--- src/rtl/psum_feeder_if.sv ---
// Bundles the PE-array write port and the partial-sum stream to the aggregator.
// The psum_par signal exists only when PSUM_PARITY_EN is defined.
interface psum_feeder_if #(
  parameter int unsigned agg_width = 12
);
  logic                 wr_en;
  logic [agg_width-1:0] wr_data;
  logic                 wr_last;
  logic                 wr_full;
  logic                 agg_ready;
  logic [agg_width-1:0] psum_out;
  logic                 psum_valid;
  logic                 psum_last;
`ifdef PSUM_PARITY_EN
  logic                 psum_par;

  modport master (
    input  wr_en, wr_data, wr_last, agg_ready,
    output wr_full, psum_out, psum_valid, psum_last, psum_par
  );
  modport slave (
    output wr_en, wr_data, wr_last, agg_ready,
    input  wr_full, psum_out, psum_valid, psum_last, psum_par
  );
`else
  modport master (
    input  wr_en, wr_data, wr_last, agg_ready,
    output wr_full, psum_out, psum_valid, psum_last
  );
  modport slave (
    output wr_en, wr_data, wr_last, agg_ready,
    input  wr_full, psum_out, psum_valid, psum_last
  );
`endif
endinterface

--- src/rtl/psum_feeder.sv ---
// FIFO-buffered partial-sum feeder: streams framed words to the aggregator with a
// programmable idle gap after each frame. Optional parity output under PSUM_PARITY_EN.
module psum_feeder #(
  parameter int unsigned agg_width  = 12,
  parameter int unsigned DEPTH      = 8,
  parameter int unsigned GAP_CYCLES = 2
) (
  input  logic              clk,
  input  logic              rst,
  psum_feeder_if.master     bus,
  output logic [7:0]        frame_cnt,
  output logic              overflow
);

  localparam int unsigned AW = $clog2(DEPTH);
  localparam int unsigned CW = $clog2(DEPTH + 1);
  localparam int unsigned GW = (GAP_CYCLES < 1) ? 1 : $clog2(GAP_CYCLES + 1);

  typedef struct packed {
    logic                 last;
    logic [agg_width-1:0] data;
  } entry_t;

  typedef enum logic [1:0] {IDLE, SEND, GAP} state_t;

  entry_t               mem_q [DEPTH];
  logic [AW-1:0]        wr_ptr_q, rd_ptr_q;
  logic [CW-1:0]        count_q, count_d;
  logic                 full_q;
  logic                 ovf_q;
  state_t               state_q, state_d;
  logic [agg_width-1:0] out_q, out_d;
  logic                 valid_q, valid_d;
  logic                 last_q, last_d;
  logic [7:0]           frame_q, frame_d;
  logic [GW-1:0]        gap_q, gap_d;
  logic                 pop;
  logic                 accept;
  logic                 empty;
  entry_t               head;

  assign empty   = (count_q == '0);
  assign head    = mem_q[rd_ptr_q];
  assign accept  = bus.wr_en && !full_q;
  assign count_d = count_q + CW'(accept) - CW'(pop);

  // Storage array carries no reset; validity is tracked by the count.
  always_ff @(posedge clk) begin
    if (accept) mem_q[wr_ptr_q] <= '{last: bus.wr_last, data: bus.wr_data};
  end

  always_ff @(posedge clk or posedge rst) begin
    if (rst) begin
      wr_ptr_q <= '0;
      rd_ptr_q <= '0;
      count_q  <= '0;
      full_q   <= 1'b0;
      ovf_q    <= 1'b0;
    end else begin
      if (accept) wr_ptr_q <= wr_ptr_q + AW'(1);
      if (pop)    rd_ptr_q <= rd_ptr_q + AW'(1);
      count_q <= count_d;
      full_q  <= (count_d == CW'(DEPTH));
      if (bus.wr_en && full_q) ovf_q <= 1'b1;
    end
  end

  always_ff @(posedge clk or posedge rst) begin
    if (rst) begin
      state_q <= IDLE;
      out_q   <= '0;
      valid_q <= 1'b0;
      last_q  <= 1'b0;
      frame_q <= '0;
      gap_q   <= '0;
    end else begin
      state_q <= state_d;
      out_q   <= out_d;
      valid_q <= valid_d;
      last_q  <= last_d;
      frame_q <= frame_d;
      gap_q   <= gap_d;
    end
  end

  // Next-state: output register loads straight from the FIFO head on each pop.
  always_comb begin
    state_d = state_q;
    out_d   = out_q;
    valid_d = valid_q;
    last_d  = last_q;
    frame_d = frame_q;
    gap_d   = gap_q;
    pop     = 1'b0;
    unique case (state_q)
      IDLE: begin
        valid_d = 1'b0;
        if (!empty) begin
          pop     = 1'b1;
          out_d   = head.data;
          last_d  = head.last;
          valid_d = 1'b1;
          state_d = SEND;
        end
      end
      SEND: begin
        if (valid_q) begin
          if (bus.agg_ready) begin
            if (last_q) begin
              frame_d = frame_q + 8'd1;
              valid_d = 1'b0;
              last_d  = 1'b0;
              gap_d   = GW'(GAP_CYCLES);
              state_d = GAP;
            end else if (!empty) begin
              pop    = 1'b1;
              out_d  = head.data;
              last_d = head.last;
            end else begin
              valid_d = 1'b0;
            end
          end
        end else if (!empty) begin
          // Recover from a mid-frame underrun.
          pop     = 1'b1;
          out_d   = head.data;
          last_d  = head.last;
          valid_d = 1'b1;
        end
      end
      GAP: begin
        valid_d = 1'b0;
        if (gap_q == '0) state_d = IDLE;
        else             gap_d   = gap_q - GW'(1);
      end
      default: state_d = IDLE;
    endcase
  end

`ifdef PSUM_PARITY_EN
  logic par_q;

  always_ff @(posedge clk or posedge rst) begin
    if (rst) par_q <= 1'b0;
    else     par_q <= ^out_d;
  end

  assign bus.psum_par = par_q;
`endif

  assign bus.psum_out   = out_q;
  assign bus.psum_valid = valid_q;
  assign bus.psum_last  = last_q;
  assign bus.wr_full    = full_q;
  assign frame_cnt      = frame_q;
  assign overflow       = ovf_q;

endmodule
--- src/flat_wrapper.sv ---
// flat-port wrapper written by rule: the top's interface ports become plain ports
module psum_feeder_flat 
#(
  parameter int unsigned agg_width  = 12,
  parameter int unsigned DEPTH      = 8,
  parameter int unsigned GAP_CYCLES = 2
)
  (clk, rst, frame_cnt, overflow, bus_wr_en, bus_wr_data, bus_wr_last, bus_agg_ready, bus_wr_full, bus_psum_out, bus_psum_valid, bus_psum_last);
  psum_feeder_if #(.agg_width(agg_width)) bus_i ();
  input  logic clk;
  input  logic rst;
  output logic [7:0] frame_cnt;
  output logic overflow;
  input wire logic [$bits(bus_i.wr_en)-1:0] bus_wr_en;
  input wire logic [$bits(bus_i.wr_data)-1:0] bus_wr_data;
  input wire logic [$bits(bus_i.wr_last)-1:0] bus_wr_last;
  input wire logic [$bits(bus_i.agg_ready)-1:0] bus_agg_ready;
  output wire logic [$bits(bus_i.wr_full)-1:0] bus_wr_full;
  output wire logic [$bits(bus_i.psum_out)-1:0] bus_psum_out;
  output wire logic [$bits(bus_i.psum_valid)-1:0] bus_psum_valid;
  output wire logic [$bits(bus_i.psum_last)-1:0] bus_psum_last;
  assign bus_i.wr_en = bus_wr_en;
  assign bus_i.wr_data = bus_wr_data;
  assign bus_i.wr_last = bus_wr_last;
  assign bus_i.agg_ready = bus_agg_ready;
  assign bus_wr_full = bus_i.wr_full;
  assign bus_psum_out = bus_i.psum_out;
  assign bus_psum_valid = bus_i.psum_valid;
  assign bus_psum_last = bus_i.psum_last;
  psum_feeder #(.agg_width(agg_width), .DEPTH(DEPTH), .GAP_CYCLES(GAP_CYCLES)) u_core (.clk(clk), .rst(rst), .bus(bus_i), .frame_cnt(frame_cnt), .overflow(overflow));
endmodule
--- config.mk ---
export PLATFORM = asap7
export DESIGN_NAME = psum_feeder_flat
export DESIGN_NICKNAME = d
export VERILOG_FILES = /design/src/rtl/psum_feeder_if.sv /design/src/rtl/psum_feeder.sv /design/src/flat_wrapper.sv
export SDC_FILE = /design/constraint.sdc
export NUM_CORES = 1
export LEC_CHECK = 0
export ABC_AREA = 1
export BUFFER_PORTS_ARGS = -buffer_cell BUFx2_ASAP7_75t_R
export CAP_MARGIN = 20
export CORE_MARGIN = 1.5
export CORE_UTILIZATION = 50
export CORNER = WC
export DETAILED_ROUTE_END_ITERATION = 16
export GPL_TIMING_DRIVEN = 0
export PLACE_DENSITY = 0.69
export SYNTH_ARGS = -nofsm -noshare
export SYNTH_HDL_FRONTEND = slang
export SYNTH_SLANG_ARGS = --single-unit
--- constraint.sdc ---
# times in ps, capacitances in fF
create_clock -name clk -period 1220 [get_ports clk]
set_clock_uncertainty 10 [all_clocks]
set_input_delay 61 -clock clk [delete_from_list [all_inputs] [get_ports clk]]
set_output_delay 61 -clock clk [all_outputs]
set_load 1 [all_outputs]
# Yosys cells after proc, flatten, opt, wreduce, memory -nomap -nowiden
# Memory sizes are Yosys's and may differ from the RTL's.
# Cells that the tools add are included.
# W data, S select, Z words.
# totals
regBits	38
ram_bits	104
in_bits	17
output_inout_bits	24
n_memories	1
# classes
addsub	6
eq_ne	11
muxes	29
n_reduce_logical	14
# mem_list
name	words	word_bits	read_ports	rd_clocked_by_memory_dff	write_ports	line	text
u_core.mem_q	8	13	1	0	1	psum_feeder.sv:26	entry_t mem_q [DEPTH];
# op_table
op	count
$mux W12	4
$pmux W12 S2	1
$mux W1	13
$mux W2	6
$reduce_and A5 Y1	2
$add A8 B1 Y8 const B	1
$add A3 B1 Y3 const B	2
$ne A2 B1 Y1 const B	3
$ne A2 B2 Y1 const B	3
$ne A3 B3 Y1 const B	2
$pmux W2 S3	1
$add A4 B1 Y4	1
$eq A4 B4 Y1 const B	1
$logic_not A2 Y1	2
$logic_not A4 Y1	1
$pmux W1 S2	2
$pmux W2 S2	1
$reduce_and A4 Y1	1
$reduce_bool A2 Y1	2
$sub A4 B1 Y4	1
$pmux W1 S3	1
$reduce_and A3 Y1	1
$reduce_bool A3 Y1	1
$eq A2 B1 Y1 const B	1
other kinds (5)	6

# Depth between registers and ports, before layout
# Gate-level depths: netlist of the first run.
# depth
word_depth	8
mapped_depth	12
mapped_depth_nobuf	12

# Worst setup path after synthesis of the first run
# No wires, ideal clock.
# synth_path
path_type	reg-to-reg
from	reg u_core.count_q[0]
to	reg u_core.full_q, in the netlist u_core.bus.wr_full
setup_time_ps	36.6
arrival_time_ps	481.6
t_required_ps	1173.4
slack_ps	691.7
stages_incl_launch_ff	13
path_buffers	0
synth_period_minus_slack_ps	528.3
path_cell_list	DFFASRHQNx1 NAND2x2 NOR2x2 INVx2 NAND2x2 NOR2x2 NAND2x2 AOI21x1 FAx1 INVx1 NOR2x1 OAI21x1 AOI21x1
# synth_via
elab_chain_len	8
elab_cells_between_ends	9
# synth_rtl
element	line	text
from (decl)	psum_feeder.sv:28	logic [CW-1:0] count_q, count_d;
from (signal assigned)	psum_feeder.sv:62	count_q <= count_d;
$logic_not A4 Y1	psum_feeder.sv:42	assign empty = (count_q == '0);
$mux W1	psum_feeder.sv:98, psum_feeder.sv:115, psum_feeder.sv:123	
$mux W1	psum_feeder.sv:109	if (last_q) begin
$mux W1	psum_feeder.sv:108	if (bus.agg_ready) begin
$mux W1	psum_feeder.sv:107	if (valid_q) begin
$pmux W1 S2	psum_feeder.sv:95	unique case (state_q)
$sub A4 B1 Y4 (*)	psum_feeder.sv:45	assign count_d = count_q + CW'(accept) - CW'(pop);
named net u_core.count_d[1]	psum_feeder.sv:28	
$eq A4 B4 Y1 (*)	psum_feeder.sv:63	full_q <= (count_d == CW'(DEPTH));
to (signal assigned)	psum_feeder.sv:63	
to (decl)	psum_feeder.sv:29	logic full_q;
# Mark *: on every way through the listed nets, which the timed path passes. The rest lies on a longest branch.
# A chain may end at the register's enable or synchronous reset.

# Worst setup path in the final report of the first run
# Same ends and word-level chain as after synthesis.

==> results of run 1 <==
## what timing repair did
action                                  4_1_cts  5_1_grt
endpoints found under the setup margin        0        0
endpoints found under the hold margin       124        0
hold buffers                                 19        0
gates resized for setup                       0        0
## placed cells by master, fill, tap and decap left out, drive strengths merged, types with 6 or more instances in the layout
cell type	netlist	layout
BUF	43	132
DFFASRHQN	38	38
OAI22	6	6
AOI21	8	8
AND3	13	13
DFFHQN	104	104
OA21	59	59
XOR2	15	15
INV	48	51
OAI21	11	11
AND2	14	14
AO21	178	178
TIEHI	1	38
NAND2	70	70
NOR2	74	74
## metrics by stage
step	instance area, um2	util, %	instances	worst slack (ps)
detailed placement	102	55.2	871	653
floorplan	95.7	-	730	692
global placement	102	55.1	870	661
global route	108	58.7	922	630
finish	108	58.7	922	651
CTS	108	58.7	922	650
## routing by layer
| layer | wire, um | share of wire [%] | global-route usage (%) | vias to the layer above |
|---|---|---|---|---|
| M1 | - | - | - | 2483 |
| M3 | 983 | 51 | 18.0 | 319 |
| M2 | 785 | 40 | 19.1 | 3507 |
| M4 | 144 | 7.4 | 2.41 | 37 |
| M6 | 0 | 0 | 0 | 0 |
| M5 | 31 | 1.6 | 1.72 | 0 |
| M7 | 0 | 0 | 0 | - |
## cell families (layout without fill, tap and decap cells)
family / Yosys count / in the layout
AND/OR/NAND/NOR: 180 / 180
XOR/XNOR: 15 / 15
flip-flops: 142 / 142
AO/OA/AOI/OAI: 263 / 263
buffers and inverters: 91 / 183
adder cells (fa/ha/maj): 1 / 1
other: 1 / 38
## worst max-delay path, stage by stage, from the launching register on
cell	delay (ps)
DFFASRHQNx1	132
NAND2x2	45
NOR2x2	29
INVx2	25
NAND2x2	21
NOR2x2	37
NAND2x2	27
AOI21x1	40
FAx1	69
INVx1	31
NOR2x1	25
OAI21x1	21
AOI21x1	20
## synth_stat cells (3+ instances only)
cell         count  area [um2]
BUFx3           12        1.05
OAI22x1          6       0.875
AND2x2          14        1.22
DFFHQNx1       104        30.3
BUFx2           29        2.11
AND3x1          12        1.05
OAI21x1         11        1.28
XOR2x2          15        2.41
NAND2x2          3       0.437
OR3x1            5       0.437
NOR2x2           4       0.583
AOI21x1          8       0.933
AO21x1         178        15.6
OA21x2          59        6.02
DFFASRHQNx1     38        14.4
NAND2x1         67        5.86
INVx1           44        1.92
NOR2x1          70        6.12
## area by class of cell
type | instances | share of cell area, %
clock inverter | 3 | 0.215
tie | 38 | 1.53
buffer | 43 | 3.14
multi-input combinational | 459 | 40.4
inverter | 48 | 2.03
sequential | 142 | 41.3
timing repair buffer | 60 | 4.21
tap | 100 | 2.69
clock buffer | 29 | 4.52
## power groups by stage
stage               Combinational, mW  Sequential, mW  Clock, mW
floorplan                       0.266           0.241          0
global placement                0.307           0.245          0
detailed placement              0.311           0.246          0
CTS                             0.313           0.243      0.104
global route                    0.328           0.246      0.107
finish                          0.313           0.242      0.103
## worst paths after layout
kind / endpoint / slack, ps
setup / recovery: u_core.bus.wr_full / 651
hold / removal: u_core.mem_q[7][10] / 6
setup reg to reg: u_core.bus.wr_full / 651
hold reg to reg: u_core.bus.psum_out[0] / 73
max in group asynchronous: u_core.rd_ptr_q[0] / 1080
min in group asynchronous: u_core.frame_cnt[1] / 11
## state kept, by name, summed over array words and instances, names as in the netlist, 2 cells and up
| name | cells |
|---|---|
| u_core.bus.psum_out | 12 |
| u_core.count_q | 4 |
| u_core.frame_cnt | 8 |
| u_core.gap_q | 2 |
| u_core.mem_q | 104 |
| u_core.rd_ptr_q | 3 |
| u_core.state_q | 2 |
| u_core.wr_ptr_q | 3 |
==> results.txt, run 1 <==
In the final layout, the share of cells above drive strength 1 is 28.8%. The number of core rows is 50. The maximum fanout count along the critical path is 5. The total setup buffers inserted after CTS is 0. Setup repair after global routing left no endpoint under its margin.

The count of vias placed by the detailed router is 6346. The antenna violation net count after detailed routing came out at 0. Per report_power, the clock group accounts for 15.6% of the total. The synthesized netlist devotes 26.4% of its cell area to compound gates. Dividing the detail-routed via count by the number of cells gives 6.88. Counting every instance in the synthesized netlist gives 693.

The worst reg2reg path depth came out at 12. Clock tree synthesis found a total of 142 sinks. The top flip-flop cell by instance count after synthesis is DFFHQNx1. The leakage component of the power came out at 1130 nW. The number of hold violations in the final report came out at 0. The number of global-route vias before repair was 5987. The part of the total power dissipated in combinational logic came out at 47.6%. The max-cap violation count is 0.

The detailed router's first-iteration violation count is 98. Counting the fill cells in the layout gives 983. The cell depth of the worst hold path is 3. The worst setup path is captured at a flop. The net total in the final layout is 827.

Entering global routing, the biggest net connects 21 pins. The area share of fa/ha/maj cells after synthesis is 0.217%. The area used by sequential logic in the layout came out at 44.7 um2.

TritonCTS built the clock tree. The overall power of the completed layout came out at 0.659 mW. The starting utilization of the core area is 51.0%. The clock passes through at most 2 buffers.

The horizontal die dimension came out at 16.7 um. The final wirelength is 1.94 mm. After layout, the minimum clock period comes to 569 ps. The global-route wire length before repair is 3.04 mm.

Counting distinct cell types in the post-synthesis netlist gives 29. The area of the die is 279 um2. The number of pins exceeding their max-slew limit in the final report is 0. The insertion delay of the later-clocked pin in the worst-skew pair is 124 ps.

The period utilization is 46.7%. The part of the Yosys area used for sequential elements came out at 47.5%. The internal cell power came out at 0.431 mW. For this design the ratio of total power to cell area is 6080 nW/um2.

Registers are responsible for 36.8% of the overall power. The final weighted congestion in routability-driven placement came out at 0.548. For this run, design rule violations remaining after detail routing come to 0. The area growth from synthesis to layout came out at 15.1%.

The antenna cell count came out at 0. The worst register-to-register path begins at u_core.count_q[0]. In this run the worst hold path is classified as in -> reg. Setup total negative slack on the finished layout was measured at 0 ps. For this run, asynchronously set or reset flops after synthesis account for 26.8%. The fmax is 1760 MHz. After Yosys synthesis, and, or, nand and nor cells account for 17.4% of the synthesized area.

The slew at the pin closest to its max-slew limit is 139 ps. The total net switching power is 0.227 mW. The die is 16.7 um tall. The tree is rooted in a BUFx4. Summing every instance area after synthesis gives 94.1 um2. During I/O placement, the number of pins put on the boundary was 41. The detailed placement HPWL is 1.45 mm.

The xor and xnor area share after synthesis is 2.56%. The area of the multi-input gates came out at 43.7 um2. The worst slew margin relative to its limit is 56.6%. The largest vdd supply drop is 1.85 mV. The total overflow left after global routing is 0. The quantity of I/O buffers inserted on ports came out at 40. In this run the worst setup path begins at u_core.count_q[0]. The placeable core region is 184 um2. The clock transition at the registers of the reported paths came out at 22 ps. Of the total power, the share spent switching nets is 34.4%. The first TritonRoute pass finished after 2 iterations. The combinational family with the most area after synthesis is compound AO/OA/AOI/OAI gates. The final count of negative-setup-slack endpoints came out at 0.

The arrival time reported for the critical path endpoint is 649 ps. The total track usage came out at 8.54%. The run finished with clean final reports. The average wire per cell in the routed design is 2.11 um. The H-tree was split into 4 levels. The clock buffer count from CTS came out at 17. The number of warning messages in the yosys log came out at 1.

The critical path start-end classification is reg -> reg. Each instance of the synthesized netlist takes up on average 0.136 um2. On the final layout, the worst hold slack is 5.57 ps. After synthesis the netlist holds a flip-flop and latch count of 142. The endpoint required time on the critical path came out at 1299 ps. The source of the worst hold timing path is bus_wr_data[10]. STA classifies the critical path startpoint as a flop.
Note: power is estimated with default switching activity, not from simulation.
==> run 2: changes to the inputs <==
- clock period: 1220 -> 540 ps (I/O delays scaled with it)
==> results.txt, run 2 (synthesized netlist as in run 1, its figures left out) <==
The cell depth of the worst hold path came out at 4 (+1). The quantity of I/O buffers inserted on ports is 40 (unchanged). The first-pass iteration count of the detailed router was 3 (+1). The path class of the tightest hold or removal check is in -> reg. Ranked by flip-flop count, first place goes to u_core.mem_q.

The clock buffer count from CTS came out at 17 (unchanged). The starting utilization of the core area came to 51.0% (unchanged). The minimum setup slack after placement came to -26.8 ps (-680 ps). The startpoint identified for the worst hold timing path is bus_wr_data[9]. The antenna cell count came out at 0 (unchanged).

The endpoint identified for the worst register-to-register timing path is u_core.bus.wr_full. The detailed router's first-iteration violation count is 94 (-4.1%). The number of pins exceeding their max-slew limit in the final report is 0 (unchanged).

The deepest clock path buffer count is 2 (unchanged). The non-filler instance count after layout is 972 (+5.4%). The die span in y is 16.7 um (unchanged). The critical path's largest stage delay came out at 105 ps (-27 ps). The endpoint required time on the critical path came out at 620 ps (-679 ps).

CTS placed an instance of BUFx4 at the clock tree root. The placeable core region came out at 184 um2 (unchanged). The count of vias placed by the detailed router came to 6580 (+3.7%).

The net total in the final layout came out at 877 (+6.0%). The flow ran to the end, and the final reports show no timing, DRC or antenna violations. The leakage component of the power is 1180 nW (+4.3%). The global-route wire length before repair came out at 3.12 mm (+2.7%).

The largest vdd supply drop came out at 4.21 mV (+130%). The number of global-route vias before repair came out at 6204 (+3.6%). M2 is the most crowded layer. The worst reg2reg path depth came out at 12 (unchanged).

The top cell types in the final layout, fill and taps aside, are AO21x1 (178), BUFx2 (145), DFFHQNx1 (104), NOR2x1 (70), NAND2x1 (67). On the critical path, the stage with the largest delay is an instance of DFFASRHQNx1. The overall power of the completed layout is 1.52 mW (+130%). Among cell families on the critical path, the largest total delay comes from simple AND/OR/NAND/NOR gates.

The maximum fanout count along the critical path is 4 (-1). The largest net degree at the start of global routing is 21 (unchanged). The final count of negative-setup-slack endpoints came out at 0 (unchanged). The horizontal die dimension is 16.7 um (unchanged). The final wirelength is 2.01 mm (+3.1%).

The number of hold violations in the final report is 0 (unchanged). The area of the die came out at 279 um2 (unchanged). The number of remaining DRC errors is 0 (unchanged). The period utilization is 92.6% (+46 points). The max-cap violation count came out at 0 (unchanged). The worst-case setup margin in the final layout is 40.2 ps (-610 ps). The area growth from synthesis to layout came out at 19.0%. Setup repair after global routing left no endpoint under its margin. The M4 demand-to-capacity share in global routing is 2.36% (-0.042 points). The total track usage is 8.76% (+0.21 points). The insertion delay of the later-clocked pin in the worst-skew pair was 124 ps (about the same). The detailed placement HPWL is 1.45 mm (unchanged). TritonCTS built the clock tree. The clock transition at the registers of the reported paths came to 22 ps (about the same).

The utilization after layout was 60.7% (+2.0 points). The cell area after placement came out at 102 um2 (unchanged). STA classifies the critical path endpoint as a flop. The total clock sinks came out at 142 (unchanged). The worst slew margin relative to its limit came out at 62.0% (+5.3 points).

The worst hold endpoint is u_core.mem_q[1][9]. The slew at the pin closest to its max-slew limit is 122 ps (-17.0 ps). The reg2reg setup slack came to 40 ps (-610 ps). The post-route standard cell area excluding fillers is 112 um2 (+3.4%).

The proportion of layout cells with a drive suffix above 1 is 32.9% (+4.1 points). The critical register-to-register path startpoint is u_core.state_q[1]. The antenna violation net count after detailed routing came out at 0 (unchanged). The worst path buffer plus inverter count came out at 2 (unchanged). The fmax came out at 2000 MHz (+14%). The number of resized instances in the post-cts repair step is 0 (unchanged). The number of placed cells counting well taps was 871 (unchanged). The final critical-path required period is 500 ps (-69.6 ps). Leaving out fill and tap cells, the most frequent cell in the layout is AO21x1. The mean number of vias per cell came out at 6.77 (-1.6%). The flip-flop count of the largest register after layout came out at 104 (unchanged).

The fraction of M2 tracks used by global routing is 19.5% (+0.31 points). The critical path in this run is classified as reg -> reg. The number of core rows is 50 (unchanged).

The number of top-level pins came out at 41 (unchanged). STA classifies the critical path startpoint as a flop. The average wire per cell in the routed design came out at 2.06 um (-2.2%).

The sum of overflow across all layers after global routing came out at 0 (unchanged). The power density of the placed cells is 13500 nW/um2 (+120%). The maximum level of the CTS H-tree is 4 (unchanged). The final weighted congestion in routability-driven placement came out at 0.548 (unchanged). The critical path goes through INVx3 > NOR2x1 > NAND2x1 > NAND2x2 > NOR2x2 > NAND2x2 > AOI21x1 > FAx1 > INVx1 > NOR2x1 > OAI21x1 > AOI21x1. The M3 track demand over resource in global routing was 18.7% (+0.70 points). The arrival time reported for the critical path endpoint is 580 ps (-69 ps).
==> run 2: cell count changes in the layout (fill, tap and decap cells not counted) <==
cell   change
BUFx2     +50
==> run 2: layout make-up <==
| class | count | area (um2) |
|---|---|---|
| fillers | 990 | 72.4 |
| flip-flops and latches | 142 | 44.7 |
| multi-input cells | 459 | 43.7 |
| repair buffers | 110 | 8.21 |
| clock buffers | 29 | 4.90 |
| plain buffers | 43 | 3.40 |
| well taps | 100 | 2.92 |
| inverters | 48 | 2.20 |
| tie cells | 38 | 1.66 |
| clock inverters | 3 | 0.233 |
==> run 2: report_power, final <==
group | switching [mW] | total (mW) | internal [mW]
clock | 0.0894 | 0.233 | 0.144
sequential | 0.0818 | 0.543 | 0.461
combinational | 0.350 | 0.739 | 0.389
==> run 2: timing repair <==
item / in CTS / in global routing
hold buffers: 55 / 3
endpoints found under the setup margin: 1 / 1
endpoints found under the hold margin: 152 / 9
pin swaps: 0 / 3
setup buffers: 3 / 8
==> run 2: stage by stage <==
step,TNS [ps],hold WS (ps)
after floorplan,0,26.9
after global placement,-19.1,56.4
after detailed placement,-26.8,57.2
after CTS,0,0.159
after global routing,0,1.36
final,0,4.13
==> run 2: worst register-to-register path, delay by kind of cell (launching register included) <==
kind                       cells  stage delay [ps]
adders and majority gates      1               66
and+or+nand+nor                6              152
AOI/OAI and AO/OA              3               76
DFF                            1              105
buffers and inverters          2               57
==> run 2: how the worst max path moves through the flow <==
stage / startpoint / endpoint / depth (start not counted)
global placement: u_core.count_q[0] / u_core.bus.wr_full / 12
global route: u_core.state_q[1] / u_core.bus.wr_full / 12
CTS: u_core.count_q[2] / u_core.bus.wr_full / 12
detailed placement: u_core.count_q[1] / u_core.bus.wr_full / 12
floorplan: u_core.count_q[0] / u_core.bus.wr_full / 12
finish: u_core.state_q[1] / u_core.bus.wr_full / 12
==> run 2: routing by layer <==
metal	vias to the layer above	wire, um
M1	2583	-
M2	3634	795
M3	333	1030
M4	30	147
M5	0	28
M6	0	0
M7	-	0
==> run 3: changes to the inputs <==
--- a/config.mk
+++ b/config.mk
@@ -11,3 +11,3 @@
 export CORE_MARGIN = 1.5
-export CORE_UTILIZATION = 50
+export CORE_UTILIZATION = 61
 export CORNER = WC
@@ -15,3 +15,3 @@
 export GPL_TIMING_DRIVEN = 0
-export PLACE_DENSITY = 0.69
+export PLACE_DENSITY = 0.82
 export SYNTH_ARGS = -nofsm -noshare
==> constraint.sdc (replaced) <==
# times in ps, capacitances in fF
create_clock -name clk -period 540 [get_ports clk]
set_clock_uncertainty 10 [all_clocks]
set_input_delay 108 -clock clk [delete_from_list [all_inputs] [get_ports clk]]
set_output_delay 108 -clock clk [all_outputs]
set_load 1 [all_outputs]
==> results.txt, run 3 (synthesized netlist as in run 1, its figures left out) <==
The minimum setup slack after placement was -23.9 ps (+2.84 ps). The utilization after layout came out at 71.7% (+11 points). The area of the die is 238 um2 (-15%). The placeable core region is 150 um2 (-19%). The final critical-path required period is 505 ps (+4.77 ps). The final count of negative-setup-slack endpoints is 0 (unchanged). Relative to the synthesized area, the layout overhead comes to 14.5%. The first-pass iteration count of the detailed router is 4 (+1).

Setup repair after global routing left no endpoint under its margin. Ranked by flip-flop count, first place goes to u_core.mem_q. The endpoint required time on the critical path came out at 619 ps (-2 ps). The largest net degree at the start of global routing came out at 22 (+4.8%). In this run the worst hold path is classified as in -> async. Walking the worst path, the cells encountered are NAND2x2 > NOR2x2 > INVx2 > NAND2x2 > NOR2x2 > NAND2x2 > AOI21x1 > FAx1 > INVx1 > NOR2x1 > OAI21x1 > AOI21x1. The run finished with clean final reports.

The slew at the pin closest to its max-slew limit is 137 ps (+15.0 ps). The number of core rows is 45 (-10%). The worst reg2reg path depth is 12 (unchanged). The worst slew margin relative to its limit is 57.3% (-4.7 points). The TritonCTS clock tree is built. The antenna violation net count after detailed routing came out at 0 (unchanged).

The arrival time reported for the critical path endpoint came to 583 ps (+3 ps). By instance count, the cell type seen most on the critical path is NAND2x2. The starting utilization of the core area came out at 62.6% (+12 points). The worst setup path is launched from a flop. The average wire per cell in the routed design is 2.13 um (+3.2%). The clock transition at the registers of the reported paths is 21 ps (about the same). The flip-flop count of the largest register after layout is 104 (unchanged).

The quantity of I/O buffers inserted on ports is 40 (unchanged). The critical path's largest stage delay is 107 ps (+2 ps). The total track usage is 9.85% (+1.1 points). The cell area after placement is 102 um2 (-0.29%).

The detailed placement HPWL came out at 1.41 mm (-2.8%). The number of pins exceeding their max-slew limit in the final report is 0 (unchanged). The largest vdd supply drop is 3.98 mV (-5.5%). The final wirelength is 1.92 mm (-4.1%). The power density of the placed cells came out at 14000 nW/um2 (+3.7%).

The total clock sinks is 142 (unchanged). The insertion delay of the later-clocked pin in the worst-skew pair is 126 ps (+2 ps). The proportion of layout cells with a drive suffix above 1 is 28.0% (-4.9 points). The mean number of vias per cell came out at 7.21 (+6.5%). The number of top-level pins came to 41 (unchanged).

The fmax is 1980 MHz (-0.95%). The worst register-to-register path begins at u_core.count_q[0]. The leakage component of the power came out at 1130 nW (-4.1%). The capturing element type of the critical path is a flop. The tree is rooted in a BUFx4.

The detailed router's first-iteration violation count is 135 (+44%). The number of global-route vias before repair is 6017 (-3.0%). The maximum fanout count along the critical path is 3 (-1).

The number of hold violations in the final report came out at 0 (unchanged). The antenna cell count is 0 (unchanged). The count of vias placed by the detailed router is 6509 (-1.1%). The final hold slack was 4.64 ps (+0.519 ps). The capture point of the worst reg-to-reg path is u_core.bus.wr_full.

The clock buffer count from CTS came out at 17 (unchanged). The period utilization is 93.4% (+0.88 points). The number of resized instances in the post-cts repair step came out at 0 (unchanged).

The most common cell after layout, fill and taps aside is AO21x1. The post-cts hold buffer count came to 0 (-100%). The post-route standard cell area excluding fillers came out at 108 um2 (-3.8%).

The final weighted congestion in routability-driven placement came out at 0.608 (+11%). The global-route wire length before repair is 3.01 mm (-3.4%). In the layout the commonest cells are AO21x1 (178), DFFHQNx1 (104), BUFx2 (83), NOR2x1 (70), NAND2x1 (67). The number of remaining DRC errors is 0 (unchanged).

The worst-case setup margin in the final layout came out at 35.4 ps (-4.77 ps). The maximum level of the CTS H-tree is 4 (unchanged). The reg2reg setup slack came out at 35 ps (-5 ps). The deepest clock path buffer count is 2 (unchanged). The slowest stage of the critical path is the DFFASRHQNx1 cell.

The critical path start-end classification is reg -> reg. The die span in y came out at 15.4 um (-7.8%). The horizontal die dimension is 15.4 um (-7.8%). Tracing the worst setup path back leads to its startpoint at u_core.count_q[0]. The non-filler instance count after layout came out at 903 (-7.1%). Following the worst setup path forward leads to its endpoint at u_core.bus.wr_full. The net total in the final layout is 818 (-6.7%). The max-cap violation count was 0 (unchanged). The number of placed cells counting well taps was 861 (-1.1%). The sum of overflow across all layers after global routing is 0 (unchanged).
## run 3: critical path: cells and delay by family (launching register included)
| kind | cells | cell delay [ps] |
|---|---|---|
| AO/OA/AOI/OAI | 3 | 76 |
| buffers and inverters | 2 | 54 |
| AND/OR/NAND/NOR | 6 | 156 |
| flip-flops | 1 | 107 |
| adder cells (fa/ha/maj) | 1 | 64 |
## run 3: timing repair
action,CTS,global route
endpoints found under the setup margin,1,1
setup buffers,4,6
pin swaps,0,4
## run 3: layer usage
layer | global-route usage, % | routed length, um | part of all wire [%]
M7 | 0 | 0 | 0
M3 | 21.4 | 1020 | 53
M5 | 2.45 | 46 | 2.4
M4 | 2.78 | 185 | 9.6
M6 | 0 | 0 | 0
M2 | 20.8 | 668 | 35
## run 3: worst min path at each step
stage | endpoint | slack (ps)
2_1_floorplan | u_core.bus.psum_out[0] | 70
3_3_place_gp | u_core.gap_q[1] | 73
3_5_place_dp | u_core.bus.psum_out[5] | 74
4_1_cts | u_core.rd_ptr_q[1] | 6
5_1_grt | u_core.state_q[0] | 3
6_report | u_core.frame_cnt[6] | 5
## run 3: layout make-up
type / count / area, um2
fillers: 732 / 42.5
tie cells: 38 / 1.66
plain buffers: 43 / 3.40
multi-input cells: 459 / 43.7
clock inverters: 2 / 0.146
inverters: 48 / 2.20
well taps: 90 / 2.62
clock buffers: 30 / 5.35
flip-flops and latches: 142 / 44.7
repair buffers: 51 / 3.91
## run 3: stage by stage
step                TNS, ps  power, mW
floorplan                 0       1.15
detailed placement    -23.9       1.25
global route              0       1.56
global placement      -16.9       1.24
CTS                       0       1.50
finish                    0       1.51
## run 3: power by group
group / switching (mW) / internal (mW) / total [mW]
Sequential: 0.0825 / 0.461 / 0.544
Clock: 0.0890 / 0.157 / 0.246
Combinational: 0.347 / 0.375 / 0.723
Total: 0.518 / 0.994 / 1.51
